==> src/rtl/macc_arbiter.sv <==
`default_nettype none
// ============================================================================
// Module   : macc_arbiter
// Purpose  : Round-robin arbiter sharing one multiply-accumulate datapath
//            between NCH requesters. A granted (a, b) pair is held and issued
//            on independent a/b operand streams. The requester ID is queued in
//            an in-order ID FIFO, and each result is routed back to the
//            requester at the FIFO head.
// Ports    : clk, rst                 - clock, async active-high reset
//            s_axis_tdata_a/_b/tvalid - per-requester operand pairs (in)
//            s_axis_tready            - per-requester accept, one-hot or zero
//            m_axis_a*/m_axis_b*      - operand streams to the datapath
//            s_axis_rt*               - result stream from the datapath
//            m_axis_tdata/tvalid/tready - result stream back to requesters
//            err_orphan               - sticky: result seen with no pair
//                                       outstanding
// Revision : 1.0 - initial release
// ============================================================================
module macc_arbiter #(
    parameter  int NCH   = 4,
    parameter  int DW    = 24,
    parameter  int COEFW = 18,
    parameter  int DEPTH = 8,
    localparam int MW    = DW + COEFW
) (
    input  logic                 clk,
    input  logic                 rst,
    input  logic [NCH*DW-1:0]    s_axis_tdata_a,
    input  logic [NCH*COEFW-1:0] s_axis_tdata_b,
    input  logic [NCH-1:0]       s_axis_tvalid,
    output logic [NCH-1:0]       s_axis_tready,
    output logic [DW-1:0]        m_axis_atdata,
    output logic                 m_axis_atvalid,
    input  logic                 m_axis_atready,
    output logic [COEFW-1:0]     m_axis_btdata,
    output logic                 m_axis_btvalid,
    input  logic                 m_axis_btready,
    input  logic [MW-1:0]        s_axis_rtdata,
    input  logic                 s_axis_rtvalid,
    output logic                 s_axis_rtready,
    output logic [MW-1:0]        m_axis_tdata,
    output logic [NCH-1:0]       m_axis_tvalid,
    input  logic [NCH-1:0]       m_axis_tready,
    output logic                 err_orphan
);

    localparam int IW = $clog2(NCH);
    localparam int PW = $clog2(DEPTH);
    localparam int CW = $clog2(DEPTH) + 1;

    localparam logic [0:0] c_IDLE  = 1'b0;
    localparam logic [0:0] c_ISSUE = 1'b1;

    logic [0:0]       r_state;
    logic [DW-1:0]    r_a_hold;
    logic [COEFW-1:0] r_b_hold;
    logic             r_a_done;
    logic             r_b_done;
    logic [IW-1:0]    r_last_grant;
    logic [IW-1:0]    r_fifo [DEPTH];
    logic [PW-1:0]    r_wr_ptr;
    logic [PW-1:0]    r_rd_ptr;
    logic [CW-1:0]    r_count;
    logic             r_err_orphan;

    logic [DW-1:0]    w_a_ch [NCH];
    logic [COEFW-1:0] w_b_ch [NCH];
    logic [IW-1:0]    w_scan_idx;
    logic [IW-1:0]    w_grant_idx;
    logic             w_any;
    logic             w_grant;
    logic             w_full;
    logic             w_empty;
    logic             w_pop;
    logic             w_a_hs;
    logic             w_b_hs;
    logic [IW-1:0]    w_head;

    generate
        for (genvar i = 0; i < NCH; i++) begin : g_split
            assign w_a_ch[i] = s_axis_tdata_a[i*DW +: DW];
            assign w_b_ch[i] = s_axis_tdata_b[i*COEFW +: COEFW];
        end
    endgenerate

    // Round-robin search: walk from last_grant+1 with wrap, first valid wins.
    always_comb begin
        w_scan_idx  = r_last_grant;
        w_grant_idx = r_last_grant;
        w_any       = 1'b0;
        for (int k = 0; k < NCH; k++) begin
            w_scan_idx = (w_scan_idx == IW'(NCH - 1)) ? '0 : w_scan_idx + 1'b1;
            if (!w_any && s_axis_tvalid[w_scan_idx]) begin
                w_any       = 1'b1;
                w_grant_idx = w_scan_idx;
            end
        end
    end

    assign w_full  = (r_count == CW'(DEPTH));
    assign w_empty = (r_count == '0);

    // Gated by rst so that the combinational accept path is quiet while reset
    // is held, even if requesters keep tvalid high.
    assign w_grant       = (r_state == c_IDLE) && !w_full && w_any && !rst;
    assign s_axis_tready = w_grant ? (NCH'(1) << w_grant_idx) : '0;

    assign m_axis_atdata  = r_a_hold;
    assign m_axis_btdata  = r_b_hold;
    assign m_axis_atvalid = (r_state == c_ISSUE) && !r_a_done;
    assign m_axis_btvalid = (r_state == c_ISSUE) && !r_b_done;
    assign w_a_hs         = m_axis_atvalid && m_axis_atready;
    assign w_b_hs         = m_axis_btvalid && m_axis_btready;

    // Result return is purely combinational; the head ID steers the result.
    assign w_head         = r_fifo[r_rd_ptr];
    assign m_axis_tdata   = s_axis_rtdata;
    assign m_axis_tvalid  = (s_axis_rtvalid && !w_empty) ? (NCH'(1) << w_head) : '0;
    assign s_axis_rtready = !w_empty && m_axis_tready[w_head];
    assign w_pop          = s_axis_rtvalid && s_axis_rtready;
    assign err_orphan     = r_err_orphan;

    always_ff @(posedge clk or posedge rst) begin
        if (rst) begin
            r_state      <= c_IDLE;
            r_a_hold     <= '0;
            r_b_hold     <= '0;
            r_a_done     <= 1'b0;
            r_b_done     <= 1'b0;
            r_last_grant <= IW'(NCH - 1);
        end else begin
            case (r_state)
                c_IDLE: begin
                    if (w_grant) begin
                        r_a_hold     <= w_a_ch[w_grant_idx];
                        r_b_hold     <= w_b_ch[w_grant_idx];
                        r_last_grant <= w_grant_idx;
                        r_a_done     <= 1'b0;
                        r_b_done     <= 1'b0;
                        r_state      <= c_ISSUE;
                    end
                end
                c_ISSUE: begin
                    r_a_done <= r_a_done | w_a_hs;
                    r_b_done <= r_b_done | w_b_hs;
                    if ((r_a_done || w_a_hs) && (r_b_done || w_b_hs)) begin
                        r_state <= c_IDLE;
                    end
                end
                default: r_state <= c_IDLE;
            endcase
        end
    end

    always_ff @(posedge clk or posedge rst) begin
        if (rst) begin
            for (int i = 0; i < DEPTH; i++) begin
                r_fifo[i] <= '0;
            end
            r_wr_ptr <= '0;
            r_rd_ptr <= '0;
            r_count  <= '0;
        end else begin
            if (w_grant) begin
                r_fifo[r_wr_ptr] <= w_grant_idx;
                r_wr_ptr         <= r_wr_ptr + 1'b1;
            end
            if (w_pop) begin
                r_rd_ptr <= r_rd_ptr + 1'b1;
            end
            case ({w_grant, w_pop})
                2'b10:   r_count <= r_count + 1'b1;
                2'b01:   r_count <= r_count - 1'b1;
                default: r_count <= r_count;
            endcase
        end
    end

    // A result with nothing outstanding is stalled (rtready stays low) and
    // flagged; only reset clears the flag.
    always_ff @(posedge clk or posedge rst) begin
        if (rst) begin
            r_err_orphan <= 1'b0;
        end else if (s_axis_rtvalid && w_empty) begin
            r_err_orphan <= 1'b1;
        end
    end

endmodule
`default_nettype wire

==> config.mk <==
export PLATFORM = asap7
export DESIGN_NAME = macc_arbiter
export DESIGN_NICKNAME = d
export VERILOG_FILES = /design/src/rtl/macc_arbiter.sv
export SDC_FILE = /design/constraint.sdc
export NUM_CORES = 1
export LEC_CHECK = 0
export BUFFER_PORTS_ARGS = -buffer_cell BUFx2_ASAP7_75t_R
export CELL_PAD_IN_SITES_DETAIL_PLACEMENT = 0
export CELL_PAD_IN_SITES_GLOBAL_PLACEMENT = 2
export CORE_UTILIZATION = 25
export CORNER = TC
export DETAILED_ROUTE_END_ITERATION = 6
export PLACE_DENSITY = 0.83
export SYNTH_ARGS = -nofsm -noshare
export SYNTH_HDL_FRONTEND = slang
export SYNTH_SLANG_ARGS = --single-unit
==> constraint.sdc <==
# times in ps, capacitances in fF
create_clock -name clk -period 610 [get_ports clk]
set_input_delay 91.5 -clock clk [delete_from_list [all_inputs] [get_ports clk]]
set_output_delay 91.5 -clock clk [all_outputs]
set_load 5 [all_outputs]
After elaboration in Yosys (flattened, before gate mapping)
Index checks and enable logic that the tools add are counted. W data, S select, Z words.

Register bits after elaboration: 74. Bits of input ports: 223. Logic and storage cells: 123. Output and inout bits: 96.

Magnitude comparators: 9. Multiplexer cells: 43. Add/subtract/negate cells: 8. Shift-type cells: 2. Equality and inequality tests: 8. Reduce and logical (&&, ||, !) cells: 29. Bitwise operators: 6.

Operators by type and width (number): $bmux W24 S2 (1); $mux W24 (2); $bmux W18 S2 (1); $mux W18 (2); $mux W2 (11); $bwmux W16 (1); $logic_and A1 B1 Y1 (16); $lt A2 B3 Y1 const B (5); $mux W1 (12); $bmux W1 S2 (5); $eq A2 B2 Y1 const B (5); $add A2 B1 Y2 const B (4); $ge A4 B4 Y1 const B (2); $logic_not A1 Y1 (8); $mux W4 (2); $not A3 Y4 (2); $pmux W4 S2 (1); $shl A1 B2 Y4 const A (2); $add A3 B1 Y3 const B (2); $bmux W2 S3 (1); $demux W2 S3 (1); $pmux W1 S2 (3); $add A4 B1 Y4 const B (1); $eq A4 B4 Y1 const B (1); other kinds (12) (14).

Longest topological paths before layout
Gate-level depths: netlist of run 1.

Depth in word-level cells: 18. Gate-level depth with buffers: 13. Depth with buffers taken out: 11.

Worst setup path after synthesis of run 1
Ideal clock, no wire load.

Path kind: input-to-reg. Start: input rst. End: register r_count[1]. Library setup time: 19.6 ps. Buffers on the path: 1. Stages: 9. Data required time: 590.4 ps. Arrival time: 619.3 ps. Slack: -28.8 ps. Cell sequence: INVx1 > AND3x1 > OAI21x1 > BUFx2 > AND2x2 > FAx1 > AND2x2 > OAI21x1 > OA211x2.

Word-level cells in the longest chain between the ends: 4. Elaborated cells on any way between the ends: 6. Classes of those cells: 2 x eq/ne; 1 x mux; 3 x reduce/logical.

Ends and longest elaborated chain: start, declared (RTL line 27) `input logic rst,`; $logic_not A1 Y1 (no source line) *; $logic_and A1 B1 Y1 * (RTL line 105) `assign w_grant = (r_state == c_IDLE) && !w_full && w_any && !rst;`; $eq A2 B1 Y1 / $eq A2 B2 Y1 (equally long branches) (RTL line 171) `case ({w_grant, w_pop})`; $pmux W4 S2 / $reduce_bool A2 Y1 (equally long branches); end signal, assigned (RTL line 172) `2'b10: r_count <= r_count + 1'b1;`; end signal, assigned (RTL line 173) `2'b01: r_count <= r_count - 1'b1;`; end signal, assigned (RTL line 174) `default: r_count <= r_count;`; end, declared (RTL line 63) `logic [CW-1:0] r_count;`.

Mark *: on every way between the ends. The rest lies on a longest branch, timed or not. A chain may end at the register's enable or synchronous reset.

Worst setup path in the final report of run 1
Start: register r_rd_ptr[0]. End: register r_count[1].

Word-level cells in the longest chain between the ends: 10. Elaborated cells on any way between the ends: 12. Classes of those cells: 2 x eq/ne; 6 x mux; 1 x bitwise; 3 x reduce/logical.

Ends and longest elaborated chain: start, declared (RTL line 62) `logic [PW-1:0] r_rd_ptr;`; start signal, assigned (RTL line 169) `r_rd_ptr <= r_rd_ptr + 1'b1;`; $not A3 Y4 (not written as such) * (RTL line 116) `assign w_head = r_fifo[r_rd_ptr];`; $bmux W2 S3 * (RTL line 116); $mux W2 (not written as such) * (2 in series) (RTL line 116); $bmux W1 S2 * (RTL line 119) `assign s_axis_rtready = !w_empty && m_axis_tready[w_head];`; $mux W1 (not written as such) * (RTL line 119); $logic_and A1 B1 Y1 * (RTL line 119); $logic_and A1 B1 Y1 * (RTL line 120) `assign w_pop = s_axis_rtvalid && s_axis_rtready;`; $eq A2 B1 Y1 / $eq A2 B2 Y1 (equally long branches) (RTL line 171); $pmux W4 S2 / $reduce_bool A2 Y1 (equally long branches).

Mark *: on every way between the ends. The rest lies on a longest branch, timed or not. The select of a mux whose other input is x is not followed.

==> results.json, run 1 <==
{
  "area_growth_pct": 27.80,
  "yosys-top-cells-count": "AND2x2 (99), AO21x1 (96), BUFx2 (78)",
  "fin_crit_sh": 0.8418,
  "wl_um": 2257,
  "cp.required_ps": 661,
  "synth_area_leader_cell": "DFFASRHQNx1",
  "setup.worst_path.end_class": "flop",
  "post-route-min-period_ps": 513.5,
  "final_cells": 961,
  "grt_max_degree": 66,
  "critPathKind": "reg2reg",
  "max-cap-violations": 0,
  "ys_warn_count": 1,
  "rsz0062_at_grt": "false",
  "m3_usage": 0.1340,
  "fin_util": 0.3257,
  "synth_seq_cells": 74,
  "crit_chain": "INVx1 > AO21x1 > OAI22x1 > NOR2x2 > AO221x2 > AND3x2 > AND2x2 > FAx1 > AND2x2 > OAI21x1 > OA211x2",
  "overflow": 0,
  "syn_area_sq_um": 74.68,
  "min_path_type": "in2async",
  "cts_setup_buffers": 0,
  "cts_tree": "built",
  "slowest_stage": "DFFASRHQNx1",
  "r2r-start": "r_rd_ptr[0]$_DFFE_PP0P_",
  "clkLatencyLatePin_ps": 65,
  "holdWs_ps": 29.11,
  "worstPathArrival_ps": 564,
  "place_inst": 945,
  "clkPwrFrac": 0.104,
  "cts_made_buffers": 9,
  "tightest_slew_ps": 227.9,
  "powerDensity_mw_per_mm2": 12130,
  "p_switching_uw": 489.8,
  "synth_cell_types": 33,
  "die-width_um": 19.28,
  "skew_ps": 4.224,
  "nets": 1054,
  "top_usage_layer": "M2",
  "synthesis.instances": 586,
  "final-setup-viol-count": 0,
  "drive_above_1_share": 0.5293,
  "cp_top_family": "compound AO/OA/AOI/OAI gates",
  "grt_pass1_vias": 6147,
  "yosysMostFrequentCell": "AND2x2",
  "fin_tns_setup_ps": 0,
  "cts_root_buf": "BUFx4",
  "gp_congestion": 0.5609,
  "m4_usage": 0.03628,
  "cts-resized-gates": 0,
  "clock_sinks": 74,
  "synth_ff_type": "DFFASRHQNx1",
  "avgRoutedWirePerCell_um": 2.349,
  "vdd_ir_drop_max_v": 0.002387,
  "status": "finished, final reports clean",
  "drc_errors": 0,
  "slowest_delay_ps": 108,
  "drt_iter0_drc": 139,
  "detail-route-antenna-nets": 0,
  "final_max_slew_viol_count": 0,
  "syn_avg_cell_area_sq_um": 0.1274,
  "setup.worst_path.start_class": "flop",
  "synthArstFlopShare": 1.000,
  "num_rows": 63,
  "p_comb_frac": 0.647,
  "dr.pass1.iters": 3,
  "cp_max_fo": 14,
  "cts_hold_buffers": 0,
  "h-tree-depth": 3,
  "slew_headroom": 0.2880,
  "vias_per_cell": 6.610,
  "max_freq_mhz": 1947,
  "track_usage": 0.07243,
  "dieArea_sq_um": 371.8,
  "dp_hpwl_um": 1695,
  "gr-usage-m2": 0.1556,
  "synth_area_leaders": "DFFASRHQNx1 (38%), AND2x2 (12%), AO21x1 (11%), AO222x2 (9.8%), BUFx2 (7.6%)",
  "startpoint": "r_rd_ptr[0]$_DFFE_PP0P_",
  "p_sw_frac": 0.4229,
  "critical_path_buf_inv_count": 1,
  "clock_path_buffers": 2,
  "yosysSeqAreaShare": 0.3756,
  "seq_power_share": 0.249,
  "critPathMostFrequentCell": "AND2x2",
  "grt_pass1_wl_um": 3315,
  "die_y_um": 19.28,
  "portBuffers": 234,
  "core-area_sq_um": 293.0,
  "hold_viol": 0,
  "diodes": 0,
  "cts.clk_slew.worst_paths_ps": 26,
  "leakagePower_uw": 0.06644,
  "start_util": 0.2549,
  "synth.top_cell.area_share": 0.3756,
  "pin_count": 319,
  "num_vias": 6352,
  "p_int_uw": 668.3
}
-- layer usage --
layer / vias to the layer above / share of wire / routed length, um
M7: - / 0 / 0
M1: 2384 / - / -
M5: 26 / 0.071 / 161
M2: 3342 / 0.38 / 865
M4: 197 / 0.11 / 254
M3: 399 / 0.42 / 957
M6: 4 / 0.0075 / 17
-- power groups by stage --
stage                     Combinational, uW  Clock, uW  Sequential, uW
final                                   749        120             289
after CTS                               758        123             289
after detailed placement                756          0             294
after floorplan                         657          0             281
after global routing                    789        128             294
after global placement                  754          0             294
-- placed cells by master, fill, tap and decap left out, types with 2 or more instances in the layout --
master,netlist,routed
NAND2x1,28,28
INVx1,72,71
AOI21x1,4,4
OR3x1,8,8
TIEHIx1,1,74
OAI21x1,6,6
OR4x1,4,4
NOR2x1,5,5
AO21x1,96,95
AO22x1,3,3
OAI22x1,2,2
BUFx3,1,6
XNOR2x2,7,7
AO222x2,42,42
AND4x1,2,2
BUFx10,0,5
BUFx4,0,9
DFFASRHQNx1,74,74
AND2x2,99,99
OA211x2,6,6
OA21x2,22,22
BUFx2,78,234
AND3x1,13,13
-- path summary, 6_finish.rpt --
kind,depth (start not counted),slack [ps],end
max in group asynchronous,3,413,r_last_grant[0]$_DFFE_PP1P_
setup reg to reg,11,96,r_count[1]$_DFFE_PP0P_
min in group clk,4,59,r_a_done$_DFFE_PP0P_
hold / removal,2,29,r_fifo[12]$_DFFE_PP0P_
setup / recovery,11,96,r_count[1]$_DFFE_PP0P_
hold reg to reg,2,67,err_orphan$_DFFE_PP0P_
-- stage by stage --
stage / power [uW] / setup WS [ps] / cell area (sq um)
detailed placement: 1050 / 98.76 / 93.24
global route: 1211 / 74.42 / 95.44
global placement: 1048 / 109.4 / 93.24
finish: 1158 / 96.49 / 95.44
CTS: 1171 / 98.59 / 95.44
floorplan: 938.0 / 100.5 / 77.89
-- kinds of logic (layout without fill, tap and decap cells) --
| kind of cell | Yosys count | after routing | share of synthesized area |
|---|---|---|---|
| AO/OA/AOI/OAI | 185 | 185 | 0.2850 |
| AND/OR/NAND/NOR | 165 | 165 | 0.1976 |
| buffers and inverters | 153 | 329 | 0.1234 |
| flip-flops | 74 | 74 | 0.3756 |
| XOR/XNOR | 7 | 7 | 0.01503 |
| adder cells (fa/ha/maj) | 1 | 1 | 0.002733 |
| other | 1 | 74 | 0.0005857 |
-- state kept, by name (all words and copies together), names as in the netlist --
signal         flops
r_last_grant       2
r_rd_ptr           3
err_orphan         1
r_fifo            16
r_wr_ptr           3
r_a_done           1
m_axis_btdata     18
r_state            1
r_b_done           1
r_count            4
m_axis_atdata     24
-- layout make-up --
cell class / count / area (sq um)
clock inverters: 1 / 0.08748
inverters: 72 / 3.164
tie cells: 74 / 3.237
fillers: 1447 / 197.6
multi-input cells: 358 / 37.38
flip-flops and latches: 74 / 28.05
clock buffers: 15 / 2.114
repair buffers: 241 / 17.73
well taps: 126 / 3.674
Power figures use the tool's default switching activity.
==> run 2, diff against run 1 <==
--- a/config.mk
+++ b/config.mk
@@ -5,13 +5,14 @@
 export SDC_FILE = /design/constraint.sdc
 export NUM_CORES = 1
 export LEC_CHECK = 0
+export ABC_AREA = 1
 export BUFFER_PORTS_ARGS = -buffer_cell BUFx2_ASAP7_75t_R
 export CELL_PAD_IN_SITES_DETAIL_PLACEMENT = 0
 export CELL_PAD_IN_SITES_GLOBAL_PLACEMENT = 2
-export CORE_UTILIZATION = 25
+export CORE_UTILIZATION = 30
 export CORNER = TC
 export DETAILED_ROUTE_END_ITERATION = 6
-export PLACE_DENSITY = 0.83
+export PLACE_DENSITY = 0.85
 export SYNTH_ARGS = -nofsm -noshare
 export SYNTH_HDL_FRONTEND = slang
 export SYNTH_SLANG_ARGS = --single-unit
==> constraint.sdc (replaced) <==
# times in ps, capacitances in fF
create_clock -name clk -period 500 [get_ports clk]
set_input_delay 75 -clock clk [delete_from_list [all_inputs] [get_ports clk]]
set_output_delay 75 -clock clk [all_outputs]
set_load 5 [all_outputs]
==> run 2 against run 1 <==
Against the previous run:
- area after synthesis is 58% higher
- utilization rose by 3.3 points
- worst setup slack lost 110 ps
- the flow now finishes with violations (setup timing)
- hold slack worse by 2.7 ps
- final cell count increased by 59%
==> results.json, run 2 <==
{
  "yosys-top-cells-count": "INVx1 (261), NOR2x1 (207), AOI21x1 (192)",
  "final_max_slew_viol_count": 0,
  "area_growth_pct": 18.75,
  "drive_above_1_share": 0.2386,
  "fin_ws_ps": -12.70,
  "track_usage": 0.07464,
  "fin_crit_sh": 1.025,
  "clkLatencyLatePin_ps": 66,
  "final-setup-viol-count": 13,
  "cts.clk_slew.worst_paths_ps": 27,
  "slowest_delay_ps": 78,
  "largest_reg_flops": 24,
  "critPathKind": "reg2reg",
  "detail-route-antenna-nets": 0,
  "nFillCells": 2108,
  "place_ws_ps": 40.97,
  "violations": "setup timing",
  "overflow": 0,
  "synth_cell_types": 30,
  "dieArea_sq_um": 475.7,
  "clock_sinks": 74,
  "tightest_slew_ps": 263.1,
  "clock_path_buffers": 2,
  "route.m4.wl_um": 288,
  "portBuffers": 234,
  "drt_iter0_drc": 121,
  "min_path_type": "in2reg",
  "pin_count": 319,
  "hold_depth": 2,
  "post-route-min-period_ps": 512.7,
  "die-width_um": 21.81,
  "m3_usage": 0.1331,
  "cts_root_buf": "BUFx4",
  "m3_length_um": 1258,
  "top_usage_layer": "M2",
  "grt_pass1_vias": 9043,
  "wirelength_m2_um": 1140,
  "vias_per_cell": 6.038,
  "yosysMostFrequentCell": "INVx1",
  "synth_area_leaders": "DFFASRHQNx1 (24%), AOI21x1 (19%), NOR2x1 (15%), INVx1 (9.7%), NAND2x1 (9.4%)",
  "synth_seq_cells": 74,
  "grt_max_degree": 85,
  "m4_usage": 0.03469,
  "nets": 1598,
  "design_area_sq_um": 139.8,
  "syn_avg_cell_area_sq_um": 0.1051,
  "final_common_cell": "INVx1",
  "slowest_stage": "DFFASRHQNx1",
  "avgRoutedWirePerCell_um": 1.916,
  "layout_common_cells": "INVx1 (259), BUFx2 (233), NOR2x1 (207)",
  "max-cap-violations": 0,
  "num_vias": 9208,
  "core-area_sq_um": 389.5,
  "diodes": 0,
  "grt_pass1_wl_um": 4552,
  "placed_cell_area_sq_um": 135.6,
  "start_util": 0.3022,
  "crit_chain": "BUFx6f > AND2x2 > OAI21x1 > OAI21x1 > AOI21x1 > NAND2x1 > BUFx10 > BUFx24 > AOI21x1 > NOR2x1 > NOR2x1 > OAI21x1 > NAND2x1",
  "drc_errors": 0,
  "synth_area_leader_cell": "DFFASRHQNx1",
  "synthesis.instances": 1120,
  "worstPathArrival_ps": 561,
  "syn_area_sq_um": 117.7,
  "synth_ff_type": "DFFASRHQNx1",
  "status": "finished with violations",
  "cp.required_ps": 548,
  "h-tree-depth": 3,
  "skew_ps": 4.331,
  "synthArstFlopShare": 1.000,
  "r2r_cells": 13,
  "critPathMostFrequentCell": "OAI21x1",
  "yosysSeqAreaShare": 0.2383,
  "ys_warn_count": 1,
  "die_y_um": 21.81,
  "num_rows": 73,
  "cts_made_buffers": 9,
  "cts_tree": "built",
  "cp_max_fo": 59,
  "max_freq_mhz": 1950,
  "dp_hpwl_um": 2203,
  "slew_headroom": 0.1777,
  "setup.worst_path.start_class": "flop",
  "fin_tns_setup_ps": -118.9,
  "dr.pass1.iters": 3,
  "wl_um": 2922,
  "setup.worst_path.end_class": "flop",
  "synth.top_cell.area_share": 0.2383,
  "gr-usage-m2": 0.1647,
  "hold_viol": 0,
  "gp_congestion": 0.5640
}
## run 2: changes by cell type after synthesis, moves of 8 or more
cell / previous run / this run
AND2x2: 99 / 10
OR3x1: 8 / 0
BUFx3: 1 / 20
BUFx2: 78 / 64
AOI21x1: 4 / 192
INVx1: 72 / 261
NAND2x1: 28 / 126
OAI21x1: 6 / 71
OA21x2: 22 / 7
NOR2x1: 5 / 207
AO21x1: 96 / 20
AO222x2: 42 / 0
BUFx6f: 2 / 13
## run 2: per-stage QoR
stage | hold slack, ps | util | cells
global placement | 59.87 | 0.3482 | 1490
floorplan | 57.75 | - | 1193
CTS | 23.99 | 0.3537 | 1508
global route | 22.34 | 0.3589 | 1525
finish | 26.38 | 0.3589 | 1525
detailed placement | 62.16 | 0.3482 | 1490
## run 2: path summary, 6_finish.rpt
| kind | start | end | slack (ps) |
|---|---|---|---|
| worst max-delay path | r_last_grant[0]$_DFFE_PP1P_ | m_axis_btdata[3]$_DFFE_PP0P_ | -13 |
| worst min-delay path | s_axis_rtvalid | err_orphan$_DFFE_PP0P_ | 26 |
| worst max register to register | r_last_grant[0]$_DFFE_PP1P_ | m_axis_btdata[3]$_DFFE_PP0P_ | -13 |
| worst min register to register | r_count[1]$_DFFE_PP0P_ | r_count[1]$_DFFE_PP0P_ | 60 |
| max in group asynchronous | rst | r_last_grant[1]$_DFFE_PP1P_ | 383 |
| min in group asynchronous | rst | r_a_done$_DFFE_PP0P_ | 43 |
## run 2: area by class of cell
cell class,instances,area [sq um],share of cell area
tap,146,4.257,0.03045
clock buffer,12,1.473,0.01053
sequential,74,28.05,0.2006
timing repair buffer,274,21.90,0.1566
tie,74,3.237,0.02315
inverter,268,11.87,0.08489
clock inverter,4,0.3937,0.002816
multi-input combinational,673,68.63,0.4909
## run 2: critical path: cells and delay by family (launching register included)
family	cells	cell delay (ps)
buffers and inverters	3	111
and+or+nand+nor	5	95
DFF	1	78
AOI/OAI and AO/OA	5	125
## run 2: cells by family (layout without fill, tap and decap cells)
group	after synthesis	in the layout	share of synthesized area
other	1	74	0.0003715
DFF	74	74	0.2383
adders and majority gates	1	1	0.001734
buffers and inverters	372	558	0.1794
AOI/OAI and AO/OA	296	296	0.2887
xor gates and xnor gates	8	8	0.01115
and+or+nand+nor	368	368	0.2804
## run 2: what timing repair did
item	CTS	global route
hold buffers	0	0
pin swaps	1	9
setup endpoints to repair	4	14
cloned	0	1
resized for setup	0	5
setup buffers	2	15
## run 2: routing by layer
| metal | up-vias | part of all wire |
|---|---|---|
| M1 | 3742 | - |
| M2 | 4765 | 0.39 |
| M3 | 442 | 0.43 |
| M4 | 235 | 0.099 |
| M5 | 24 | 0.079 |
| M6 | 0 | 0.0014 |
| M7 | - | 0 |
Power of run 2 is left out: the tool's default activity adds up to more than one toggle a clock period on the data nets, which glitch-free logic cannot reach.
==> run 3, diff against run 2 <==
--- a/config.mk
+++ b/config.mk
@@ -7,12 +7,13 @@
 export LEC_CHECK = 0
 export ABC_AREA = 1
 export BUFFER_PORTS_ARGS = -buffer_cell BUFx2_ASAP7_75t_R
-export CELL_PAD_IN_SITES_DETAIL_PLACEMENT = 0
+export CELL_PAD_IN_SITES_DETAIL_PLACEMENT = 1
 export CELL_PAD_IN_SITES_GLOBAL_PLACEMENT = 2
 export CORE_UTILIZATION = 30
 export CORNER = TC
 export DETAILED_ROUTE_END_ITERATION = 6
 export PLACE_DENSITY = 0.85
+export SETUP_SLACK_MARGIN = 40.0
 export SYNTH_ARGS = -nofsm -noshare
 export SYNTH_HDL_FRONTEND = slang
 export SYNTH_SLANG_ARGS = --single-unit
==> run 3 against run 2 <==
Against the previous run:
- the flow now finishes without violations
- final area up 1.6%
- die area is the same
- critical path depth is 1 higher
- register-to-register slack better by 41 ps
- wire length grew 7.6%
- maximum frequency increased by 8.7%
- utilization increased by 0.57 points
- first-iteration DRC count decreased by 40%
- clock-buffer cell count unchanged
- global-route usage increased by 0.50 points
- final cell count increased by 0.79%
- highest routed layer unchanged
==> results.json, run 3 (synthesis results as in run 2) <==
{
  "hold_viol": 0,
  "h-tree-depth": 3,
  "cts_hold_buffers": 0,
  "setup.worst_path.end_class": "flop",
  "slew_headroom": 0.2466,
  "fin_tns_setup_ps": 0,
  "setup.worst_path.start_class": "flop",
  "cts_root_buf": "BUFx4",
  "overflow": 0,
  "track_usage": 0.07969,
  "status": "finished, final reports clean",
  "drt_iter0_drc": 73,
  "crit_chain": "BUFx6f > INVx6 > AND2x4 > OAI21x1 > OAI21x1 > AOI21x1 > NAND2x1 > BUFx3 > BUFx12f > AOI21x1 > NOR2x1 > NOR2x1 > OAI21x1 > NAND2x1",
  "final_max_slew_viol_count": 0,
  "post-route-min-period_ps": 471.7,
  "largest_reg_flops": 24,
  "final-setup-viol-count": 0,
  "grt_max_degree": 85,
  "cp_top_family": "compound AO/OA/AOI/OAI gates",
  "clkLatencyLatePin_ps": 68,
  "tightest_slew_ps": 241.1,
  "dieArea_sq_um": 475.7,
  "cp.required_ps": 547,
  "slowest_delay_ps": 67,
  "fin_crit_sh": 0.9435,
  "diodes": 0,
  "wl_um": 3143,
  "clock_sinks": 74,
  "final_common_cell": "INVx1",
  "core-area_sq_um": 389.5,
  "cts_made_buffers": 9,
  "pin_count": 319,
  "start_util": 0.3022,
  "drive_above_1_share": 0.2466,
  "slowest_stage": "DFFASRHQNx1",
  "seqCellArea_sq_um": 28.05,
  "max-cap-violations": 0,
  "num_vias": 9441,
  "nets": 1610,
  "r2r_setup_slack_ps": 28,
  "gp_congestion": 0.5520,
  "max_freq_mhz": 2120,
  "skew_ps": 5.569,
  "rsz0062_at_grt": "true",
  "area_growth_pct": 20.62,
  "portBuffers": 234,
  "critical_path_buf_inv_count": 4,
  "num_rows": 73,
  "dr.pass1.iters": 3,
  "layout_common_cells": "INVx1 (258), BUFx2 (231), NOR2x1 (207)",
  "die_y_um": 21.81,
  "cts_tree": "built",
  "critPathMostFrequentCell": "OAI21x1",
  "cp_max_fo": 84,
  "vias_per_cell": 6.142,
  "cts.clk_slew.worst_paths_ps": 26,
  "critPathKind": "reg2reg",
  "min_path_type": "in2reg",
  "avgRoutedWirePerCell_um": 2.045,
  "worstPathArrival_ps": 519,
  "multi_input_area_sq_um": 68.80,
  "dp_hpwl_um": 2372,
  "detail-route-antenna-nets": 0,
  "die-width_um": 21.81,
  "drc_errors": 0,
  "grt_pass1_vias": 9519,
  "clock_path_buffers": 2,
  "nFillCells": 2626,
  "grt_pass1_wl_um": 4883
}
-- run 3: cell types whose count changed in the layout (fill, tap and decap cells not counted), moves of 2 or more --
cell     before  now
AND2x2       10    8
AND2x4        1    3
BUFx16f       0    3
BUFx2       233  231
BUFx3        26   39
BUFx6f       10    7
BUFx8         2    0
-- run 3: area by class of cell --
type | instances | area share
clock buffer | 12 | 0.009856
clock inverter | 4 | 0.004107
inverter | 268 | 0.08429
multi-input combinational | 673 | 0.4845
sequential | 74 | 0.1975
tap | 146 | 0.02998
tie | 74 | 0.02279
timing repair buffer | 286 | 0.1669
-- run 3: per-stage QoR --
stage	hold slack (ps)	cell area [sq um]	util	setup slack, ps	std cells
6_report	26.93	142.0	0.3645	28.27	1537
5_1_grt	20.90	142.0	0.3645	16.47	1537
4_1_cts	22.61	140.1	0.3596	30.90	1530
3_5_place_dp	61.58	135.7	0.3483	37.39	1493
3_3_place_gp	59.90	135.7	0.3483	47.22	1493
2_1_floorplan	57.75	121.0	-	54.44	1193
-- run 3: metal layers --
metal	global-route usage	share of wire	wire (um)	up-vias
M6	0.002868	0.0029	9	0
M7	0	0	0	-
M2	0.1691	0.39	1220	5005
M3	0.1571	0.47	1466	416
M1	-	-	-	3766
M4	0.03274	0.084	263	228
M5	0.02922	0.059	184	26
-- run 3: what timing repair did --
| action | CTS | global route |
|---|---|---|
| setup endpoints to repair | 15 | 45 |
| endpoints found under the hold margin | 0 | 0 |
| pin swaps | 16 | 7 |
| cloned | 2 | 3 |
| resized for setup | 22 | 7 |
| setup buffers | 19 | 3 |
-- run 3: worst paths after layout --
check / end / startpoint / cells past startpoint
worst min-delay path: err_orphan$_DFFE_PP0P_ / s_axis_rtvalid / 2
min in group asynchronous: m_axis_atdata[13]$_DFFE_PP0P_ / rst / 3
max in group asynchronous: r_last_grant[1]$_DFFE_PP1P_ / rst / 3
worst max-delay path: m_axis_btdata[5]$_DFFE_PP0P_ / r_last_grant[0]$_DFFE_PP1P_ / 14
worst min register to register: r_count[1]$_DFFE_PP0P_ / r_count[1]$_DFFE_PP0P_ / 1
worst max register to register: m_axis_btdata[5]$_DFFE_PP0P_ / r_last_grant[0]$_DFFE_PP1P_ / 14
-- run 3: worst register-to-register path, stage delays in order, from the launching register on --
cell         delay, ps
DFFASRHQNx1         67
BUFx6f              28
INVx6               11
AND2x4              21
OAI21x1             15
OAI21x1             34
AOI21x1             31
NAND2x1             20
BUFx3               25
BUFx12f             31
AOI21x1            111
NOR2x1              18
NOR2x1              15
OAI21x1             14
NAND2x1             14
Power of run 3 is left out for the same reason.
